The PDK used here is ASAP7 with modified .lib files: the timing, capacitance and power values were changed, while the .lef, .gds and wire RC files are unchanged. All results below are for the modified .lib, and differ from what the original PDK gives.

**src/rtl/alu32_pkg.sv**
```systemverilog
// Shared constants and state type for the sequential divider and its alu32 partner.
`timescale 1ns/1ps
package alu32_pkg;

   localparam int unsigned WIDTH = 32;
   localparam int unsigned CNT_W = 5;

   // alu32 control encodings used to request A - B
   localparam logic [3:0] SUB_SEL_ENC       = 4'b0110;
   localparam logic       SUB_MODE_ENC      = 1'b0;
   localparam logic       SUB_CIN_ENC       = 1'b1;
   // Cout level meaning the subtraction did not borrow (trial >= divisor)
   localparam logic       NOBORROW_COUT_ENC = 1'b1;

   typedef enum logic [1:0] {
      IDLE = 2'd0,
      CALC = 2'd1,
      DONE = 2'd2
   } div_state_e;

endpackage

```
**src/rtl/alu32_div_seq.sv**
```systemverilog
// Sequential 32-bit unsigned restoring divider, one quotient bit per cycle.
// The trial subtraction is done by an external alu32; operands to it come
// straight from registers, and its result/Cout come back in the same cycle.
`timescale 1ns/1ps
module alu32_div_seq
   import alu32_pkg::*;
#(
   parameter logic [3:0] SUB_SEL       = SUB_SEL_ENC,
   parameter logic       SUB_MODE      = SUB_MODE_ENC,
   parameter logic       SUB_CIN       = SUB_CIN_ENC,
   parameter logic       NOBORROW_COUT = NOBORROW_COUT_ENC
) (
   input  logic             clk,
   input  logic             rst_n,
   input  logic             in_valid,
   output logic             in_ready,
   input  logic [WIDTH-1:0] dividend,
   input  logic [WIDTH-1:0] divisor,
   output logic             out_valid,
   input  logic             out_ready,
   output logic [WIDTH-1:0] quotient,
   output logic [WIDTH-1:0] remainder,
   output logic             dbz,
   output logic             busy,
   output logic [WIDTH-1:0] alu_a,
   output logic [WIDTH-1:0] alu_b,
   output logic             alu_cin,
   output logic             alu_mode,
   output logic [3:0]       alu_sel,
   input  logic [WIDTH-1:0] alu_result,
   input  logic             alu_cout
);

   div_state_e       state_q;
   logic [WIDTH-1:0] r_q, q_q, d_q;
   logic [CNT_W-1:0] cnt_q;
   logic [WIDTH-1:0] quot_q, rem_q;
   logic             dbz_q;

   logic [WIDTH-1:0] trial;
   logic             take;
   logic [WIDTH-1:0] r_d, q_d;

   // Restoring step: shift next dividend bit into R, subtract D when it fits.
   // R[31] set means the shifted trial exceeds 2^32 > D, so it always fits.
   assign trial = {r_q[WIDTH-2:0], q_q[WIDTH-1]};
   assign take  = r_q[WIDTH-1] | (alu_cout == NOBORROW_COUT);
   assign r_d   = take ? alu_result : trial;
   assign q_d   = {q_q[WIDTH-2:0], take};

   assign alu_a    = trial;
   assign alu_b    = d_q;
   assign alu_sel  = SUB_SEL;
   assign alu_mode = SUB_MODE;
   assign alu_cin  = SUB_CIN;

   assign in_ready  = (state_q == IDLE);
   assign busy      = (state_q != IDLE);
   assign out_valid = (state_q == DONE);
   assign quotient  = quot_q;
   assign remainder = rem_q;
   assign dbz       = dbz_q;

   // Control FSM and datapath registers: accept, 32 divide steps, hold result.
   always_ff @(posedge clk or negedge rst_n) begin
      if (!rst_n) begin
         state_q <= IDLE;
         r_q     <= '0;
         q_q     <= '0;
         d_q     <= '0;
         cnt_q   <= '0;
         quot_q  <= '0;
         rem_q   <= '0;
         dbz_q   <= 1'b0;
      end else begin
         case (state_q)
            IDLE: begin
               if (in_valid) begin
                  d_q   <= divisor;
                  q_q   <= dividend;
                  r_q   <= '0;
                  cnt_q <= '0;
                  if (divisor == '0) begin
                     quot_q  <= '1;
                     rem_q   <= dividend;
                     dbz_q   <= 1'b1;
                     state_q <= DONE;
                  end else begin
                     state_q <= CALC;
                  end
               end
            end
            CALC: begin
               r_q   <= r_d;
               q_q   <= q_d;
               cnt_q <= cnt_q + 1'b1;
               if (cnt_q == CNT_W'(WIDTH - 1)) begin
                  quot_q  <= q_d;
                  rem_q   <= r_d;
                  dbz_q   <= 1'b0;
                  state_q <= DONE;
               end
            end
            DONE: begin
               if (out_ready) begin
                  state_q <= IDLE;
               end
            end
            default: state_q <= IDLE;
         endcase
      end
   end

endmodule

```
**config.mk**
```make
export PLATFORM = asap7
export DESIGN_NAME = alu32_div_seq
export DESIGN_NICKNAME = d
export VERILOG_FILES = /design/src/rtl/alu32_pkg.sv /design/src/rtl/alu32_div_seq.sv
export SDC_FILE = /design/constraint.sdc
export NUM_CORES = 1
export LEC_CHECK = 0
export ABC_AREA = 1
export BUFFER_PORTS_ARGS = -buffer_cell BUFx2_ASAP7_75t_R
export CORE_MARGIN = 2
export CORE_UTILIZATION = 55
export CORNER = TC
export DETAILED_ROUTE_END_ITERATION = 8
export PLACE_DENSITY = 0.81
export SLEW_MARGIN = 20
export SYNTH_ARGS = -nofsm -noshare
export SYNTH_HDL_FRONTEND = slang
export SYNTH_SLANG_ARGS = --single-unit
export TC_NLDM_LIB_FILES = /design/modified/asap7sc7p5t_AO_RVT_TT_nldm_211120.lib /design/modified/asap7sc7p5t_INVBUF_RVT_TT_nldm_220122.lib /design/modified/asap7sc7p5t_OA_RVT_TT_nldm_211120.lib /design/modified/asap7sc7p5t_SIMPLE_RVT_TT_nldm_211120.lib /design/modified/asap7sc7p5t_SEQ_RVT_TT_nldm_220123.lib
```
**constraint.sdc**
```tcl
# times in ps, capacitances in fF
create_clock -name clk -period 588 [get_ports clk]
set_input_delay 88.2 -clock clk [delete_from_list [all_inputs] [get_ports clk]]
set_output_delay 88.2 -clock clk [all_outputs]
set_load 2 [all_outputs]
```
**asap7_excerpts/config.mk**
```make
# Excerpt of asap7/config.mk
# The design's config.mk overrides what is set with ?=.
export DONT_USE_CELLS          = *x1p*_ASAP7* *xp*_ASAP7*
export DONT_USE_CELLS          += SDF* ICG*
export PLACE_DENSITY ?= 0.60
export MIN_ROUTING_LAYER       ?= M2
export MIN_CLK_ROUTING_LAYER   ?= M4
export MAX_ROUTING_LAYER       ?= M7
```
**asap7_excerpts/tech.lef**
```lef
# Excerpt of asap7/lef/asap7_tech_1x_201209.lef
LAYER M2
  TYPE ROUTING ;
  DIRECTION HORIZONTAL ;
  WIDTH 0.018 ;
  PITCH 0.045 0.036 ;
END M2
LAYER M3
  TYPE ROUTING ;
  DIRECTION VERTICAL ;
  PITCH 0.036 ;
  WIDTH 0.018 ;
END M3
LAYER M4
  TYPE ROUTING ;
  DIRECTION HORIZONTAL ;
  PITCH 0.048 ;
  WIDTH 0.024 ;
END M4
LAYER M5
  TYPE ROUTING ;
  DIRECTION VERTICAL ;
  PITCH 0.048 ;
  WIDTH 0.024 ;
END M5
LAYER M6
  TYPE ROUTING ;
  DIRECTION HORIZONTAL ;
  PITCH 0.064 ;
  WIDTH 0.032 ;
END M6
LAYER M7
  TYPE ROUTING ;
  DIRECTION VERTICAL ;
  PITCH 0.064 ;
  WIDTH 0.032 ;
  TYPE ROUTING ;
  DIRECTION VERTICAL ;
END M7
# Excerpt of asap7/lef/asap7sc7p5t_28_R_1x_220121a.lef
SITE asap7sc7p5t
  CLASS CORE ;
  SIZE 0.054 BY 0.270 ;
END asap7sc7p5t
```
**asap7_excerpts/setRC.tcl**
```tcl
# Excerpt of asap7/setRC.tcl
# Resistance in kohm and capacitance in fF, per um of wire. Final timing uses extracted values instead.
set_layer_rc -layer M2 -resistance 4.62311E-02 -capacitance 1.84542E-01
set_layer_rc -layer M3 -resistance 3.63251E-02 -capacitance 1.53955E-01
set_layer_rc -layer M4 -resistance 2.03083E-02 -capacitance 1.89434E-01
set_layer_rc -layer M5 -resistance 1.93005E-02 -capacitance 1.71593E-01
set_layer_rc -layer M6 -resistance 1.18619E-02 -capacitance 1.76146E-01
set_layer_rc -layer M7 -resistance 1.25311E-02 -capacitance 1.47030E-01
set_wire_rc -signal -resistance 3.23151E-02 -capacitance 1.73323E-01
set_wire_rc -clock -resistance 5.13971E-02 -capacitance 1.44549E-01
```
**asap7_excerpts/modified/cells.lib**
```liberty
/* modified .lib (not the original values) */
/* An excerpt, not the whole library; the values are the modified ones that the flow read. It holds,
   for a selection of cell families, the type with the most instances after synthesis (run 1). It
   also covers part of the worst setup path after layout (run 1). Some of that path's arcs have
   their delay table, with only the index points near the path's slews and loads. Of an arc's
   conditions, only those that set its delay on the path are kept. The other tables are samples, cut
   to their first index points. All files have the units and conditions of the first. Other cells,
   attributes and tables are omitted. */
/* /design/modified/asap7sc7p5t_AO_RVT_TT_nldm_211120.lib (modified) */
library (asap7sc7p5t_AO_RVT_TT_nldm_211120) {
  delay_model : table_lookup;
  capacitive_load_unit (1,ff);
  leakage_power_unit : "1pW";
  time_unit : "1ps";
  voltage_unit : "1V";
  input_threshold_pct_fall : 50;
  input_threshold_pct_rise : 50;
  nom_voltage : 0.7;
  output_threshold_pct_fall : 50;
  output_threshold_pct_rise : 50;
  slew_lower_threshold_pct_fall : 10;
  slew_lower_threshold_pct_rise : 10;
  slew_upper_threshold_pct_fall : 90;
  slew_upper_threshold_pct_rise : 90;
  lu_table_template (delay_template_7x7_x1) {
    variable_1 : input_net_transition;
    variable_2 : total_output_net_capacitance;
  }
  power_lut_template (power_template_7x7_x1) {
    variable_1 : input_transition_time;
    variable_2 : total_output_net_capacitance;
  }
  cell (AOI21x1_ASAP7_75t_R) {
    area : 0.11664;
    leakage_power () {
      value : 52.0532;
    }
    pin (Y) {
      direction : output;
      function : "(!A1 * !B) + (!A2 * !B)";
      timing () {
        related_pin : "B";
        timing_sense : negative_unate;
        timing_type : combinational;
        when : "(A1 * !A2)";
        cell_rise (delay_template_7x7_x1) {
          index_1 ("80, 160");
          index_2 ("1.44, 2.88, 5.76, 11.52");
          values ( \
            "47.7024, 62.0739, 85.0098, 121.719", \
            "62.4011, 81.8772, 112.025, 160.605" \
          );
        }
      }
      internal_power () {
        related_pin : "B";
        when : "(!A1 * !A2)";
        rise_power (power_template_7x7_x1) {
          index_1 ("5, 10");
          index_2 ("0.36, 0.72");
          values ( \
            "0.223218, 0.226692", \
            "0.218163, 0.222482" \
          );
        }
      }
    }
    pin (A1) {
      direction : input;
      capacitance : 1.4574;
    }
    pin (A2) {
      direction : input;
      capacitance : 1.26191;
    }
    pin (B) {
      direction : input;
      capacitance : 1.48602;
    }
  }
}
/* /design/modified/asap7sc7p5t_INVBUF_RVT_TT_nldm_220122.lib (modified) */
library (asap7sc7p5t_INVBUF_RVT_TT_nldm_211120) {
  lu_table_template (delay_template_7x7_x1) {
    variable_1 : input_net_transition;
    variable_2 : total_output_net_capacitance;
  }
  cell (BUFx24_ASAP7_75t_R) {
    area : 0.4374;
    pin (Y) {
      direction : output;
      function : "A";
      timing () {
        related_pin : "A";
        timing_sense : positive_unate;
        timing_type : combinational;
        cell_rise (delay_template_7x7_x1) {
          index_1 ("40, 80, 160");
          index_2 ("46.08, 92.16, 184.32");
          values ( \
            "74.2694, 91.7922, 125.091", \
            "90.9504, 108.714, 142", \
            "114.316, 132.342, 166.007" \
          );
        }
      }
    }
    pin (A) {
      direction : input;
      capacitance : 2.7263;
    }
  }
  cell (BUFx2_ASAP7_75t_R) {
    area : 0.0729;
    leakage_power () {
      value : 60.0274;
    }
    pin (Y) {
      direction : output;
      function : "A";
    }
    pin (A) {
      direction : input;
      capacitance : 0.619764;
    }
  }
  cell (INVx1_ASAP7_75t_R) {
    area : 0.04374;
    leakage_power () {
      value : 43.485;
    }
    pin (Y) {
      direction : output;
      function : "!A";
    }
    pin (A) {
      direction : input;
      capacitance : 0.731515;
    }
  }
  cell (INVx3_ASAP7_75t_R) {
    area : 0.0729;
    pin (Y) {
      direction : output;
      function : "!A";
      timing () {
        related_pin : "A";
        timing_sense : negative_unate;
        timing_type : combinational;
        cell_rise (delay_template_7x7_x1) {
          index_1 ("40, 80, 160");
          index_2 ("1.44, 2.88, 5.76, 11.52");
          values ( \
            "22.1806, 29.2111, 39.6795, 55.2351", \
            "29.7788, 39.4955, 53.8819, 75.4907", \
            "40.1518, 53.2968, 73.531, 103.398" \
          );
        }
      }
    }
    pin (A) {
      direction : input;
      capacitance : 2.08489;
    }
  }
}
/* /design/modified/asap7sc7p5t_OA_RVT_TT_nldm_211120.lib (modified) */
library (asap7sc7p5t_OA_RVT_TT_nldm_211120) {
  lu_table_template (delay_template_7x7_x1) {
    variable_1 : input_net_transition;
    variable_2 : total_output_net_capacitance;
  }
  cell (OAI21x1_ASAP7_75t_R) {
    area : 0.11664;
    leakage_power () {
      value : 88.2536;
    }
    pin (Y) {
      direction : output;
      function : "(!A1 * !A2) + (!B)";
      timing () {
        related_pin : "A2";
        timing_sense : negative_unate;
        timing_type : combinational;
        cell_fall (delay_template_7x7_x1) {
          index_1 ("20, 40, 80");
          index_2 ("2.88, 5.76, 11.52");
          values ( \
            "25.7075, 37.5182, 61.1474", \
            "31.6447, 44.4969, 68.0478", \
            "40.4407, 55.6952, 81.7677" \
          );
        }
      }
    }
    pin (A1) {
      direction : input;
      capacitance : 1.10128;
    }
    pin (A2) {
      direction : input;
      capacitance : 0.942972;
    }
    pin (B) {
      direction : input;
      capacitance : 1.23818;
    }
  }
}
/* /design/modified/asap7sc7p5t_SIMPLE_RVT_TT_nldm_211120.lib (modified) */
library (asap7sc7p5t_SIMPLE_RVT_TT_nldm_211120) {
  lu_table_template (delay_template_7x7_x1) {
    variable_1 : input_net_transition;
    variable_2 : total_output_net_capacitance;
  }
  power_lut_template (power_template_7x7_x1) {
    variable_1 : input_transition_time;
    variable_2 : total_output_net_capacitance;
  }
  cell (AND3x1_ASAP7_75t_R) {
    area : 0.08748;
    leakage_power () {
      value : 47.3572;
    }
    pin (Y) {
      direction : output;
      function : "(A * B * C)";
      timing () {
        related_pin : "A";
        timing_sense : positive_unate;
        timing_type : combinational;
        cell_rise (delay_template_7x7_x1) {
          index_1 ("5, 10, 20");
          index_2 ("0.72, 1.44, 2.88");
          values ( \
            "22.5603, 26.4562, 33.1188", \
            "23.895, 27.8396, 34.4257", \
            "26.8471, 30.6782, 37.3293" \
          );
        }
      }
      internal_power () {
        related_pin : "C";
        rise_power (power_template_7x7_x1) {
          index_1 ("5, 10, 20");
          index_2 ("0.72, 1.44");
          values ( \
            "0.0596129, 0.0622133", \
            "0.0576526, 0.0601338", \
            "0.0547626, 0.0570138" \
          );
        }
      }
    }
    pin (A) {
      direction : input;
      capacitance : 0.86694;
    }
    pin (B) {
      direction : input;
      capacitance : 0.812932;
    }
    pin (C) {
      direction : input;
      capacitance : 0.811866;
    }
  }
  cell (NAND2x1_ASAP7_75t_R) {
    area : 0.08748;
    leakage_power () {
      value : 37.4066;
    }
    pin (Y) {
      direction : output;
      function : "(!A) + (!B)";
      timing () {
        related_pin : "A";
        timing_sense : negative_unate;
        timing_type : combinational;
        cell_rise (delay_template_7x7_x1) {
          index_1 ("5, 10");
          index_2 ("0.72, 1.44");
          values ( \
            "16.4996, 21.2127", \
            "19.2271, 24.0949" \
          );
        }
      }
    }
    pin (A) {
      direction : input;
      capacitance : 1.00999;
    }
    pin (B) {
      direction : input;
      capacitance : 1.01014;
    }
  }
  cell (NOR2x1_ASAP7_75t_R) {
    area : 0.08748;
    leakage_power () {
      value : 41.0314;
    }
    pin (Y) {
      direction : output;
      function : "(!A * !B)";
      timing () {
        related_pin : "A";
        timing_sense : negative_unate;
        timing_type : combinational;
        cell_rise (delay_template_7x7_x1) {
          index_1 ("5, 10");
          index_2 ("0.72, 1.44, 2.88");
          values ( \
            "13.1995, 17.1897, 25.0504", \
            "15.338, 19.3596, 27.2612" \
          );
        }
      }
    }
    pin (A) {
      direction : input;
      capacitance : 1.2517;
    }
    pin (B) {
      direction : input;
      capacitance : 1.27147;
    }
  }
  cell (OR2x2_ASAP7_75t_R) {
    area : 0.08748;
    leakage_power () {
      value : 108.134;
    }
    pin (Y) {
      direction : output;
      function : "(A) + (B)";
      timing () {
        related_pin : "B";
        timing_sense : positive_unate;
        timing_type : combinational;
        cell_fall (delay_template_7x7_x1) {
          index_1 ("20, 40, 80");
          index_2 ("1.44, 2.88");
          values ( \
            "26.502, 29.8237", \
            "32.2681, 35.6396", \
            "40.4053, 43.9274" \
          );
        }
      }
    }
    pin (A) {
      direction : input;
      capacitance : 0.511784;
    }
    pin (B) {
      direction : input;
      capacitance : 0.525972;
    }
  }
  cell (TIEHIx1_ASAP7_75t_R) {
    area : 0.04374;
    leakage_power () {
      value : 0.605015;
    }
    pin (H) {
      direction : output;
      function : "1";
    }
  }
  cell (XOR2x2_ASAP7_75t_R) {
    area : 0.16038;
    leakage_power () {
      value : 112.469;
    }
    pin (Y) {
      direction : output;
      function : "(A * !B) + (!A * B)";
      timing () {
        related_pin : "A";
        timing_sense : positive_unate;
        timing_type : combinational;
        when : "!B";
        cell_rise (delay_template_7x7_x1) {
          index_1 ("5, 10, 20");
          index_2 ("1.44, 2.88");
          values ( \
            "23.2933, 27.2437", \
            "24.5131, 28.4608", \
            "26.7749, 30.7042" \
          );
        }
      }
    }
    pin (A) {
      direction : input;
      capacitance : 1.00371;
    }
    pin (B) {
      direction : input;
      capacitance : 1.05951;
    }
  }
}
/* /design/modified/asap7sc7p5t_SEQ_RVT_TT_nldm_220123.lib (modified) */
library (asap7sc7p5t_SEQ_RVT_TT_nldm_220123) {
  lu_table_template (delay_template_7x7) {
    variable_1 : input_net_transition;
    variable_2 : total_output_net_capacitance;
  }
  power_lut_template (passive_power_template_7x1) {
    variable_1 : input_transition_time;
  }
  cell (DFFASRHQNx1_ASAP7_75t_R) {
    area : 0.37908;
    leakage_power () {
      value : 118.308;
    }
    pin (QN) {
      direction : output;
      function : "IQN";
      timing () {
        related_pin : "CLK";
        timing_sense : non_unate;
        timing_type : rising_edge;
        cell_fall (delay_template_7x7) {
          index_1 ("20, 40");
          index_2 ("2.88, 5.76, 11.52");
          values ( \
            "73.0293, 86.5951, 108.433", \
            "78.7536, 92.3235, 114.176" \
          );
        }
      }
    }
    pin (CLK) {
      direction : input;
      capacitance : 0.68972;
      internal_power () {
        when : "(!D * !RESETN * !SETN * !QN)";
        rise_power (passive_power_template_7x1) {
          index_1 ("5, 10, 20");
          values ( \
            "0.165549, 0.163747, 0.160721" \
          );
        }
      }
    }
    pin (D) {
      direction : input;
      capacitance : 0.836902;
    }
    pin (RESETN) {
      direction : input;
      capacitance : 1.10229;
    }
    pin (SETN) {
      direction : input;
      capacitance : 1.60838;
    }
    ff (IQN,IQNN) {
      clear : "!SETN";
      clocked_on : "CLK";
      next_state : "!D";
      preset : "!RESETN";
    }
  }
}
```
Results with the modified .lib:
* Word-level counts from Yosys, hierarchy flattened
Index checks and enable logic that the tools add are counted.
** Storage, ports and cells
- Input bits :: 101
- Register bits after elaboration :: 168
** Operators by class
- Equal/unequal tests :: 7
- Multiplexer cells :: 24
- Reduce and logical (&&, ||, !) cells :: 8
- Add/sub/neg operators :: 1
- Bitwise gates (word level) :: 1
** Operator list (count)
- two-way mux 32 bit :: 9
- case mux 32 bit (2 select lines) :: 4
- logical NOT 32 bit :: 1
- case mux 5 bit (2 select lines) :: 1
- two-way mux 2 bit :: 4
- case mux 2 bit (3 select lines) :: 1
- adder 5 x 1 -> 5 bit (second input constant) :: 1
- equality test 5 bit (second input constant) :: 1
- two-way mux 5 bit :: 1
- inequality test 2 x 1 -> 1 bit (second input constant) :: 2
- inequality test 2 bit (second input constant) :: 2
- AND reduction 2 bit :: 2
- AND reduction 4 bit :: 1
- nonzero test 2 bit :: 2
- two-way mux 1 bit :: 3
- AND reduction 3 bit :: 1
- equality test 2 x 1 -> 1 bit (second input constant) :: 1
- equality test 2 bit (second input constant) :: 1
- logical NOT 2 bit :: 1
- case mux 1 bit (2 select lines) :: 1
- OR 1 bit :: 1

* Depth between registers and ports, before layout
Gate-level depths: netlist (run 1).
- Depth after elaboration :: 4
- Depth in mapped cells :: 9
- Depth with buffers taken out :: 7

* Worst setup path after synthesis (run 1)
OpenSTA, ideal clock, no wires.
- Kind :: register to register
- Start point :: reg state_q[0]
- End point :: reg rem_q[17] (netlist: remainder[17])
- Data arrival time :: 417.2 ps
- Library setup time :: 19.0 ps
- Period minus slack after synthesis :: 436.3 ps
- Cell stages (with the launch flop) :: 10
- Data required time :: 569.0 ps
- Setup slack :: 151.7 ps
- Cell sequence :: DFFASRHQNx1 INVx3 AND2x2 INVx3 BUFx12f BUFx12f BUFx3 OAI21x1 AND3x1 OR2x2
** On the way
- Word-level cells in the longest chain between the ends :: 3
** Ends and longest elaborated chain
- from (decl) :: RTL line alu32_div_seq.sv:34 : div_state_e state_q;
- from (signal assigned) :: RTL line alu32_div_seq.sv:67 : state_q <= IDLE;
- from (signal assigned) :: RTL line alu32_div_seq.sv:87 : state_q <= DONE;
- from (signal assigned) :: RTL line alu32_div_seq.sv:89 : state_q <= CALC;
- equality test 2 x 1 -> 1 bit or logical NOT 2 bit (tied branches) :: RTL line alu32_div_seq.sv:76 : case (state_q)
- inequality test 2 bit (no source line) (tied with other cells)
- AND reduction 4 bit (no source line)
- to (signal assigned) :: RTL line alu32_div_seq.sv:85 : rem_q <= dividend;
- to (signal assigned) :: RTL line alu32_div_seq.sv:99 : rem_q <= r_d;
- to (decl) :: RTL line alu32_div_seq.sv:37 : logic [WIDTH-1:0] quot_q, rem_q;
Several ways; a longest one is shown, not always the timed one.
A chain may end at the register's enable or synchronous reset.

* Final worst setup path (run 1)
- Start point :: reg state_q[0]
- End point :: reg quot_q[0] (netlist: quotient[0])
** On the way
- Word-level cells in the longest chain between the ends :: 3
** Ends and longest elaborated chain
- equality test 2 x 1 -> 1 bit or logical NOT 2 bit (tied branches) :: RTL line alu32_div_seq.sv:76
- inequality test 2 bit (no source line) (tied with other cells)
- AND reduction 4 bit (no source line)
- to (signal assigned) :: RTL line alu32_div_seq.sv:98 : quot_q <= q_d;
- to (decl) :: RTL line alu32_div_seq.sv:37
Several ways; a longest one is shown, not always the timed one.

* The excerpt's cells in the synthesized netlist (run 1)
** Instances and area
- INVx1 :: count 170, total area 7.436 sq um
- DFFASRHQNx1 :: count 168, total area 63.685 sq um
- AOI21x1 :: count 100, total area 11.664 sq um
- AND3x1 :: count 99, total area 8.661 sq um
- OR2x2 :: count 94, total area 8.223 sq um
- BUFx2 :: count 84, total area 6.124 sq um
- NOR2x1 :: count 68, total area 5.949 sq um
- OAI21x1 :: count 37, total area 4.316 sq um
- NAND2x1 :: count 37, total area 3.237 sq um
- INVx3 :: count 2, total area 0.146 sq um
- XOR2x2 :: count 1, total area 0.160 sq um
- TIEHIx1 :: count 1, total area 0.044 sq um
- other types (10) :: count 205, total area 21.054 sq um
- all cells :: count 1066, total area 140.697 sq um

* Cell delays on the worst setup path of the routed design (run 1)
Loads are pin plus wire capacitance. Wire resistance can move a delay away from a plain table lookup.
** Launch
- Kind :: register to register
- Launch clock arrival :: 171.8 ps
** Arc by arc
- DFFASRHQNx1 :: timing arc CLK to QN, transitions rise to fall, input wire delay 0.0 ps, slew at the input 38.6 ps, output load 4.61 fF, arc delay 86.4 ps, arrival at the output 258.2 ps
- INVx3 :: timing arc A to Y, transitions fall to rise, input wire delay 0.1 ps, slew at the input 52.3 ps, output load 5.03 fF, arc delay 40.9 ps, arrival at the output 299.2 ps
- OAI21x1 :: timing arc A2 to Y, transitions rise to fall, input wire delay 0.2 ps, slew at the input 48.8 ps, output load 7.65 fF, arc delay 54.0 ps, arrival at the output 353.5 ps
- AOI21x1 :: timing arc B to Y, transitions fall to rise, input wire delay 0.8 ps, slew at the input 99.5 ps, output load 4.48 fF, arc delay 80.4 ps, arrival at the output 434.7 ps
- BUFx24 :: timing arc A to Y, transitions rise to rise, input wire delay 0.5 ps, slew at the input 102.6 ps, output load 131.25 fF, arc delay 107.8 ps, arrival at the output 543.0 ps
- AOI21x1 :: timing arc A1 to Y, transitions rise to fall, input wire delay 73.1 ps, slew at the input 260.5 ps, output load 0.75 fF, arc delay 49.8 ps, arrival at the output 665.8 ps
- OR2x2 :: timing arc B to Y, transitions fall to fall, input wire delay 0.1 ps, slew at the input 67.3 ps, output load 1.10 fF, arc delay 37.0 ps, arrival at the output 702.9 ps
** End of the path
- Data arrival time :: 703.0 ps
- Data required time :: 751.0 ps
- Setup slack :: 48.0 ps

Results with the modified .lib:
==> insert_results.sql, run 1 <==
INSERT INTO impl_metrics (metric_group, metric, value, unit) VALUES
('drt', 'drt_pass1_iterations', '4', ''),
('synthesis', 'number_of_register_bits_inferred_by_synthesis', '168', ''),
('final_layout', 'layout_commonest_cell', 'BUFx2_ASAP7_75t_R', ''),
('worst_setup_path', 'timing.critical_path.required', '751', 'ps'),
('floorplan', 'die_width', '20.0', 'µm'),
('synthesis', 'yosysWarningCount', '1', ''),
('synthesis', 'synthesis.area_per_instance', '0.132', 'µm²'),
('drt', 'final_antenna_net_count', '0', ''),
('final_layout', 'drive_gt1_frac', '0.369', ''),
('sta', 'layout_worst_path_cycle_share', '0.918', ''),
('sta', 'finalCriticalPeriod', '540', 'ps'),
('floorplan', 'placement_rows', '58', ''),
('floorplan', 'die_area', '400', 'µm²'),
('power_and_ir_drop', 'swShare', '0.547', ''),
('floorplan', 'top_ports', '239', ''),
('sta', 'worst_margin_pin_slew', '266', 'ps'),
('clocking', 'clkTransAtPathRegs', '39', 'ps'),
('sta', 'slew_violations', '0', ''),
('place', 'placement.io_buffers', '232', ''),
('floorplan', 'core', '249', 'µm²'),
('power_and_ir_drop', 'combinational_power_share', '0.619', ''),
('worst_setup_path', 'crit_path_arrival_time', '703', 'ps'),
('clocking', 'cts_root_buffer', 'BUFx4_ASAP7_75t_R', ''),
('run_status', 'outcome', 'finished clean', ''),
('worst_setup_path', 'worst_setup_path_end_kind', 'flip-flop', ''),
('drt', 'm4WireLength', '533', 'µm'),
('power_and_ir_drop', 'total_switching_power', '1190', 'µW'),
('drt', 'route.m3.wl', '1750', 'µm'),
('grt', 'grt_first_pass_wirelength', '5540', 'µm'),
('sta', 'timing.slew.headroom', '0.170', ''),
('power_and_ir_drop', 'p_int', '986', 'µW'),
('synthesis', 'synth_sequential_area_ratio', '0.453', ''),
('grt', 'grt_start_max_net_pins', '104', ''),
('sta', 'setup_viol', '0', ''),
('place', 'total_placed_cells_including_tap_cells', '1500', ''),
('worst_setup_path', 'worstSetupStartpointType', 'flip-flop', ''),
('final_layout', 'layout.cells.most_common_list', '372 x BUFx2_ASAP7_75t_R, 171 x TIEHIx1_ASAP7_75t_R, 168 x DFFASRHQNx1_ASAP7_75t_R, 166 x INVx1_ASAP7_75t_R, 100 x AOI21x1_ASAP7_75t_R', ''),
('final_layout', 'antenna_cells_inserted', '0', ''),
('drt', 'drt_iter0_markers', '295', ''),
('place', 'post_dp_cell_area', '163', 'µm²'),
('final_layout', 'layout.cells.non_filler', '1674', ''),
('final_layout', 'finish.net_count', '1646', ''),
('drt', 'vias', '11219', ''),
('sta', 'timing.setup.tns', '0', 'ps'),
('drt', 'wirelength', '3650', 'µm'),
('drt', 'routedLengthm2', '1200', 'µm'),
('clocking', 'post_cts_resized', '0', ''),
('worst_setup_path', 'timing.setup.critical_path_class', 'flip-flop to flip-flop', ''),
('synthesis', 'synth_cell_type_count', '22', ''),
('clocking', 'cts_tree', 'built', ''),
('drt', 'vias_per_cell', '6.70', ''),
('grt', 'via_count_of_the_first_global_routing_pass', '10203', ''),
('sta', 'clock.fmax', '1.85', 'GHz'),
('synthesis', 'synth_area', '141', 'µm²'),
('synthesis', 'netlist_instances', '1066', ''),
('grt', 'grt.total_usage', '0.105', ''),
('floorplan', 'initial_core_util', '0.564', ''),
('worst_setup_path', 'worst-r2r-setup-slack', '48', 'ps'),
('power_and_ir_drop', 'share_clk_of_total_power', '0.150', ''),
('grt', 'globalRouteOverflowTotal', '0', ''),
('place', 'hpwlAfterDp', '2610', 'µm'),
('clocking', 'cts.sinks', '168', ''),
('final_layout', 'area.growth.synth_to_final', '28.2', '%'),
('power_and_ir_drop', 'peakVddDrop', '7020', 'µV'),
('place', 'gp_congestion', '0.577', ''),
('drt', 'drc_violations', '0', ''),
('clocking', 'worst_skew_pair_later_pin_latency', '174', 'ps'),
('floorplan', 'die_height', '20.0', 'µm'),
('power_and_ir_drop', 'share_seq_of_total_power', '0.231', ''),
('clocking', 'cts.path.max_buffers', '2', ''),
('sta', 'finalHoldViolations', '0', '');
[power groups by stage]
stage	Clock [µW]	Combinational, µW	Sequential, µW
CTS	326	1340	500
global placement	0	1310	505
global route	337	1410	511
detailed placement	0	1330	505
finish	325	1350	503
floorplan	0	1120	482
[routing by layer]
| layer | global-route usage | vias up | part of all wire |
|---|---|---|---|
| M7 | 0 | - | 0 |
| M6 | 0 | 0 | 0.00082 |
| M5 | 0.0319 | 2 | 0.044 |
| M4 | 0.0512 | 148 | 0.15 |
| M3 | 0.206 | 936 | 0.48 |
| M2 | 0.230 | 5989 | 0.33 |
| M1 | - | 4144 | - |
[worst paths after layout]
path / end / depth (start not counted) / start
max in group asynchronous: alu_b[8] / 6 / rst_n
setup reg to reg: quotient[0] / 6 / state_q[0]
min in group asynchronous: q_q[21] / 4 / rst_n
setup / recovery: quotient[0] / 6 / state_q[0]
hold / removal: remainder[18] / 5 / dividend[18]
hold reg to reg: r_q[5] / 1 / r_q[5]
[registers in the layout, indices dropped and copies added (netlist names)]
register	flops
cnt_q	5
r_q	32
dbz	1
quotient	32
alu_b	32
q_q	32
remainder	32
state_q	2
[worst max-delay path, cell delays in order, from the launching register on]
cell and delay, ps:
DFFASRHQNx1_ASAP7_75t_R 86, INVx3_ASAP7_75t_R 41, OAI21x1_ASAP7_75t_R 54, AOI21x1_ASAP7_75t_R 80, BUFx24_ASAP7_75t_R 108, AOI21x1_ASAP7_75t_R 50
OR2x2_ASAP7_75t_R 37
[logic make-up (layout without fill, tap and decap cells)]
kind of cell,Yosys count,count (layout),share of synthesized area
buffers and inverters,286,606,0.121
DFF,168,168,0.453
xor gates and xnor gates,1,1,0.00114
AOI/OAI and AO/OA,268,268,0.212
and+or+nand+nor,341,341,0.212
other,2,174,0.000622
[timing repair]
item	CTS	global route
endpoints found under the hold margin	133	31
setup buffers	0	0
hold buffers	115	26
[cell type report]
class	count	area, µm²	share of cell area
repair buffers	402	31.6	0.175
flip-flops and latches	168	63.7	0.353
tie cells	174	7.61	0.0422
inverters	172	7.76	0.0430
well taps	116	3.38	0.0188
clock buffers	19	3.60	0.0200
clock inverters	13	2.87	0.0159
multi-input cells	610	59.8	0.332
[metrics by stage]
stage,hold slack [ps],util,setup WS [ps],total power (µW)
floorplan,64.5,-,152,1600
finish,5.22,0.723,48.0,2180
global route,-0.797,0.723,24.3,2260
CTS,0.0733,0.714,47.0,2170
detailed placement,66.4,0.654,72.3,1830
global placement,66.1,0.654,79.6,1820
[Yosys cell counts]
cell,count
BUFx2_ASAP7_75t_R,84
BUFx4f_ASAP7_75t_R,8
OAI21x1_ASAP7_75t_R,37
OAI22x1_ASAP7_75t_R,32
BUFx12f_ASAP7_75t_R,3
NAND2x1_ASAP7_75t_R,37
AO32x1_ASAP7_75t_R,3
BUFx3_ASAP7_75t_R,19
INVx1_ASAP7_75t_R,170
AOI21x1_ASAP7_75t_R,100
OR2x2_ASAP7_75t_R,94
XOR2x2_ASAP7_75t_R,1
NOR2x1_ASAP7_75t_R,68
OA21x2_ASAP7_75t_R,31
AO21x1_ASAP7_75t_R,65
TIELOx1_ASAP7_75t_R,1
AND3x1_ASAP7_75t_R,99
INVx3_ASAP7_75t_R,2
OR3x1_ASAP7_75t_R,34
TIEHIx1_ASAP7_75t_R,1
AND2x2_ASAP7_75t_R,9
DFFASRHQNx1_ASAP7_75t_R,168
No activity file was read; power rests on OpenSTA's default activity.
==> run 2, diff against run 1 <==
REMOVE_ABC_BUFFERS = 1   (was unset)
Results with the modified .lib:
==> run 2 against run 1 <==
Total power down 1.1%. Register-to-register slack improved by 16 ps. Critical path depth is 2 lower. Largest power group unchanged. Design area down 1.9%.
==> insert_results.sql, run 2 (synthesized netlist as in run 1, its figures left out) <==
INSERT INTO impl_metrics (metric_group, metric, value, unit) VALUES
('hold_path', 'min-delay-path-class', 'input port to flip-flop', ''),
('sta', 'finalHoldViolations', '0', ''),
('worst_setup_path', 'worst_setup_path_end_kind', 'output pin', ''),
('clocking', 'clkTransAtPathRegs', '39', 'ps'),
('sta', 'setup_viol', '0', ''),
('floorplan', 'die_height', '20.0', 'µm'),
('floorplan', 'core', '249', 'µm²'),
('place', 'hpwlAfterDp', '2430', 'µm'),
('place', 'post-place-ws', '88.1', 'ps'),
('clocking', 'cts.sinks', '168', ''),
('floorplan', 'initial_core_util', '0.564', ''),
('worst_setup_path', 'critPathLaunch', 'state_q[0]', ''),
('final_layout', 'fillers', '1232', ''),
('worst_setup_path', 'critical_path.endpoint', 'busy', ''),
('floorplan', 'placement_rows', '58', ''),
('run', 'max_cap_viol', '0', ''),
('final_layout', 'seq_area', '63.7', 'µm²'),
('sta', 'timing.setup.tns', '0', 'ps'),
('grt', 'grt.total_usage', '0.103', ''),
('clocking', 'cts_tree', 'built', ''),
('floorplan', 'die_width', '20.0', 'µm'),
('clocking', 'cts_setup_buffers', '0', ''),
('drt', 'final_antenna_net_count', '0', ''),
('final_layout', 'area.growth.synth_to_final', '25.7', '%'),
('drt', 'vias', '11139', ''),
('final_layout', 'finalInstanceArea', '177', 'µm²'),
('sta', 'layout_setup_ws', '23.0', 'ps'),
('worst_setup_path', 'ff2ff_path_depth', '8', ''),
('final_layout', 'finish.utilization', '0.709', ''),
('drt', 'drt_iter0_markers', '405', ''),
('grt', 'via_count_of_the_first_global_routing_pass', '10054', ''),
('power_and_ir_drop', 'p_leak', '0.0583', 'µW'),
('clocking', 'cts_root_buffer', 'BUFx4_ASAP7_75t_R', ''),
('place', 'placement.io_buffers', '232', ''),
('sta', 'worst_margin_pin_slew', '271', 'ps'),
('worst_setup_path', 'timing.setup.critical_path_class', 'flip-flop to output pin', ''),
('worst_setup_path', 'timing.critical_path.required', '500', 'ps'),
('grt', 'grt_first_pass_wirelength', '5440', 'µm'),
('sta', 'unrepaired_setup_endpoints_after_global_routing', 'no', ''),
('final_layout', 'finish.net_count', '1617', ''),
('clocking', 'cts_buffers', '17', ''),
('floorplan', 'die_area', '400', 'µm²'),
('sta', 'whs', '5.46', 'ps'),
('worst_setup_path', 'timing.critical_path.slowest_stage_cell', 'BUFx5_ASAP7_75t_R', ''),
('place', 'gp_congestion', '0.584', ''),
('worst_setup_path', 'worst-r2r-setup-slack', '64', 'ps'),
('floorplan', 'top_ports', '239', ''),
('final_layout', 'drive_gt1_frac', '0.357', ''),
('final_layout', 'multiInputGateArea', '59.8', 'µm²'),
('place', 'post_dp_cell_area', '163', 'µm²'),
('drt', 'drc_violations', '0', ''),
('clocking', 'ctsHtreeMaxLevel', '4', ''),
('sta', 'finalCriticalPeriod', '565', 'ps'),
('worst_setup_path', 'rr_startpoint', 'state_q[0]', ''),
('final_layout', 'antenna_cells_inserted', '0', ''),
('worst_setup_path', 'crit_path_arrival_time', '477', 'ps'),
('run_status', 'outcome', 'finished clean', ''),
('final_layout', 'layout_commonest_cell', 'BUFx2_ASAP7_75t_R', ''),
('grt', 'globalRouteOverflowTotal', '0', ''),
('worst_setup_path', 'worstSetupStartpointType', 'flip-flop', ''),
('power_and_ir_drop', 'power_density', '12200', 'mW/mm²'),
('sta', 'layout_worst_path_cycle_share', '0.961', ''),
('clocking', 'cts.path.max_buffers', '2', ''),
('clocking', 'worst_skew_pair_later_pin_latency', '171', 'ps'),
('power_and_ir_drop', 'peakVddDrop', '7020', 'µV'),
('drt', 'wirelength', '3520', 'µm'),
('sta', 'timing.slew.headroom', '0.154', ''),
('sta', 'slew_violations', '0', ''),
('worst_setup_path', 'critical_path.cell_chain', 'BUFx5 -> AND2x2 -> INVx1 -> BUFx2', ''),
('drt', 'drt_pass1_iterations', '4', ''),
('worst_setup_path', 'cp_slowest_stage_delay', '88', 'ps'),
('sta', 'finClkSkew', '11.7', 'ps'),
('grt', 'grt_start_max_net_pins', '130', ''),
('drt', 'vias_per_cell', '6.77', ''),
('drt', 'average_routed_wire_per_standard_cell', '2.14', 'µm'),
('worst_setup_path', 'reg2reg_to', 'q_q[9]', ''),
('worst_setup_path', 'worstPathMaxFanout', '33', ''),
('sta', 'clock.fmax', '1.77', 'GHz'),
('final_layout', 'layout.cells.most_common_list', '348 x BUFx2_ASAP7_75t_R, 171 x TIEHIx1_ASAP7_75t_R, 168 x DFFASRHQNx1_ASAP7_75t_R, 166 x INVx1_ASAP7_75t_R, 100 x AOI21x1_ASAP7_75t_R', '');
-- run 2: changes by cell type in the layout (fill, tap and decap cells not counted), sizes merged --
cell | previous run | this run
BUF | 421 | 393
INV | 178 | 181
CKINVDC | 7 | 3
-- run 2: how the worst min path moves through the flow --
| stage | startpoint | end | slack [ps] | cells past startpoint |
|---|---|---|---|---|
| CTS | alu_result[25] | r_q[25] | 0.6 | 4 |
| global placement | r_q[14] | r_q[14] | 66 | 1 |
| finish | dividend[20] | remainder[20] | 5 | 5 |
| detailed placement | r_q[15] | r_q[15] | 66 | 1 |
| floorplan | r_q[10] | r_q[10] | 64 | 1 |
| global route | alu_result[1] | r_q[1] | 0.04 | 4 |
-- run 2: what timing repair did --
action	4_1_cts	5_1_grt
endpoints found under the hold margin	125	13
resized for setup	2	1
hold buffers	104	13
setup endpoints to repair	1	1
-- run 2: metrics by stage --
step	power [µW]	std cells
after detailed placement	1820	1496
after global routing	2240	1645
after floorplan	1490	1124
after CTS	2150	1632
after global placement	1810	1496
final	2150	1645
-- run 2: power breakdown --
part	switching [µW]	total [µW]	internal, µW
Sequential	148	499	351
Combinational	839	1340	496
Clock	185	317	132
-- run 2: layout make-up --
class,instances,area share
Clock buffer,20,0.0209
Clock inverter,12,0.0108
Inverter,172,0.0439
Multi-Input combinational cell,610,0.338
Sequential cell,168,0.360
Tap cell,116,0.0191
Tie cell,174,0.0430
Timing Repair Buffer,373,0.164
-- run 2: worst max-delay path, delay by kind of cell (launching register included) --
| kind | cells | cell delay [ps] |
|---|---|---|
| and+or+nand+nor | 1 | 46 |
| DFF | 1 | 78 |
| buffers and inverters | 3 | 180 |
-- run 2: per-layer routing --
metal,routed length (µm),vias up,track usage
M1,-,4086,-
M2,1170,5949,0.233
M3,1630,970,0.194
M4,560,134,0.0503
M5,148,0,0.0309
M6,0,0,0
M7,0,-,0
==> run 3, diff against run 2 <==
CORE_ASPECT_RATIO = 0.8   (was unset)
Results with the modified .lib:
==> run 3 against run 2 <==
Die area up 0.19%. Combinational power about the same. Critical path type unchanged. Sequential share of layout area down 0.34 points. Worst setup slack better by 6.5 ps. Critical endpoint is now out_valid. Sequential power about the same. Critical path depth down 1. Design area up 0.96%.
==> insert_results.sql, run 3 (synthesized netlist as in run 1, its figures left out) <==
INSERT INTO impl_metrics (metric_group, metric, value, unit) VALUES
('drt', 'final_antenna_net_count', '0', ''),
('sta', 'finalHoldViolations', '0', ''),
('sta', 'timing.slew.headroom', '0.118', ''),
('drt', 'wirelength', '3500', 'µm'),
('power_and_ir_drop', 'report.power.total', '2180', 'µW'),
('sta', 'unrepaired_setup_endpoints_after_global_routing', 'no', ''),
('power_and_ir_drop', 'p_leak', '0.0600', 'µW'),
('floorplan', 'top_ports', '239', ''),
('final_layout', 'drive_gt1_frac', '0.365', ''),
('worst_setup_path', 'timing.critical_path.required', '500', 'ps'),
('sta', 'setup_viol', '0', ''),
('grt', 'grt_most_used_layer', 'M2', ''),
('grt', 'globalRouteOverflowTotal', '0', ''),
('clocking', 'cts.sinks', '168', ''),
('place', 'hpwlAfterDp', '2400', 'µm'),
('power_and_ir_drop', 'peakVddDrop', '5380', 'µV'),
('grt', 'm2_usage', '0.236', ''),
('grt', 'grt.total_usage', '0.102', ''),
('clocking', 'worst_skew_pair_later_pin_latency', '174', 'ps'),
('floorplan', 'die_height', '18.3', 'µm'),
('place', 'post_dp_cell_area', '163', 'µm²'),
('grt', 'grt_util_m3', '0.194', ''),
('final_layout', 'finish.net_count', '1636', ''),
('drt', 'average_routed_wire_per_standard_cell', '2.12', 'µm'),
('sta', 'finClkSkew', '13.1', 'ps'),
('final_layout', 'finalInstanceArea', '179', 'µm²'),
('grt', 'grt_start_max_net_pins', '130', ''),
('drt', 'vias', '11114', ''),
('floorplan', 'core', '250', 'µm²'),
('hold_path', 'min-delay-path-class', 'input port to flip-flop', ''),
('run', 'max_cap_viol', '0', ''),
('worst_setup_path', 'worst_setup_path_end_kind', 'output pin', ''),
('run_status', 'outcome', 'finished clean', ''),
('clocking', 'cts.path.max_buffers', '2', ''),
('sta', 'slew_violations', '0', ''),
('drt', 'drt_iter0_markers', '391', ''),
('floorplan', 'initial_core_util', '0.562', ''),
('floorplan', 'die_width', '21.9', 'µm'),
('grt', 'grt_first_pass_wirelength', '5350', 'µm'),
('drt', 'drt_pass1_iterations', '4', ''),
('floorplan', 'die_area', '401', 'µm²'),
('sta', 'worst_margin_pin_slew', '282', 'ps'),
('place', 'placement.io_buffers', '232', ''),
('final_layout', 'layout.cells.most_common_list', '368 x BUFx2_ASAP7_75t_R, 171 x TIEHIx1_ASAP7_75t_R, 168 x DFFASRHQNx1_ASAP7_75t_R, 166 x INVx1_ASAP7_75t_R, 100 x AOI21x1_ASAP7_75t_R', ''),
('grt', 'via_count_of_the_first_global_routing_pass', '9960', ''),
('clocking', 'clkTransAtPathRegs', '40', 'ps'),
('clocking', 'ctsHtreeMaxLevel', '4', ''),
('clocking', 'cts_tree', 'built', ''),
('drt', 'vias_per_cell', '6.73', ''),
('sta', 'layout_worst_path_cycle_share', '0.950', ''),
('clocking', 'cts_setup_buffers', '0', ''),
('final_layout', 'area.growth.synth_to_final', '26.9', '%'),
('clocking', 'cts_buffers', '17', ''),
('final_layout', 'antenna_cells_inserted', '0', ''),
('sta', 'clock.fmax', '1.79', 'GHz'),
('floorplan', 'placement_rows', '52', ''),
('worst_setup_path', 'crit_path_arrival_time', '470', 'ps'),
('worst_setup_path', 'worstPathMaxFanout', '19', ''),
('clocking', 'cts_root_buffer', 'BUFx4_ASAP7_75t_R', ''),
('worst_setup_path', 'worstSetupStartpointType', 'flip-flop', ''),
('sta', 'finalCriticalPeriod', '559', 'ps'),
('drt', 'drc_violations', '0', ''),
('worst_setup_path', 'timing.setup.critical_path_class', 'flip-flop to output pin', ''),
('power_and_ir_drop', 'power_density', '12200', 'mW/mm²'),
('grt', 'gr-usage-m4', '0.0462', ''),
('final_layout', 'layout_commonest_cell', 'BUFx2_ASAP7_75t_R', ''),
('place', 'gp_congestion', '0.559', '');
run 3: cell count changes in the layout (fill, tap and decap cells not counted), moves of 3 or more:
cell	delta
BUFx3_ASAP7_75t_R	-4
INVx8_ASAP7_75t_R	+3
INVx6_ASAP7_75t_R	+4
BUFx2_ASAP7_75t_R	+20
run 3: path summary, 6_finish.rpt:
path | start | to | slack (ps) | depth (start not counted)
max in group asynchronous | rst_n | remainder[23] | 365 | 4
worst max-delay path | state_q[1] | out_valid | 29 | 3
worst min-delay path | dividend[30] | remainder[30] | 4 | 5
worst max register to register | state_q[0] | remainder[30] | 43 | 7
min in group asynchronous | rst_n | r_q[16] | 10 | 3
worst min register to register | r_q[5] | r_q[5] | 65 | 1
run 3: layout make-up:
class,count,area [µm²]
Tap cell,104,3.03
Fill cell,1256,71.6
Multi-Input combinational cell,610,59.8
Clock inverter,13,1.81
Timing Repair Buffer,392,31.3
Clock buffer,19,3.60
Sequential cell,168,63.7
Inverter,172,7.76
Tie cell,174,7.61
run 3: stage by stage:
step | std cells | worst slack (ps) | hold WS, ps | TNS, ps | utilization
finish | 1652 | 29.5 | 3.97 | 0 | 0.714
global placement | 1480 | 65.2 | 66.6 | 0 | 0.649
detailed placement | 1482 | 60.7 | 66.1 | 0 | 0.650
global route | 1652 | 8.90 | 0.0305 | 0 | 0.714
floorplan | 1124 | -2213 | 64.5 | -180773 | -
CTS | 1626 | 13.8 | 0.0484 | 0 | 0.705
run 3: what timing repair did:
item | 4_1_cts | 5_1_grt
hold buffers | 112 | 25
setup endpoints to repair | 1 | 3
gates resized for setup | 1 | 2
hold endpoints to repair | 130 | 25
run 3: per-layer routing:
layer  vias up  wire, µm
M1        4124         -
M3         899      1620
M6           0         0
M4         138       541
M7           -         0
M5           2       136
M2        5951      1200
run 3: power breakdown:
| group | leakage (µW) | internal (µW) | total [µW] | switching (µW) |
|---|---|---|---|---|
| registers | 0.0116 | 351 | 497 | 146 |
| clock network | 0.00417 | 132 | 326 | 194 |
| logic | 0.0442 | 511 | 1350 | 843 |
run 3: worst max-delay path, stage by stage (launching register included):
cell,delay (ps)
DFFASRHQNx1_ASAP7_75t_R,102
INVx2_ASAP7_75t_R,109
AND2x2_ASAP7_75t_R,44
BUFx2_ASAP7_75t_R,38
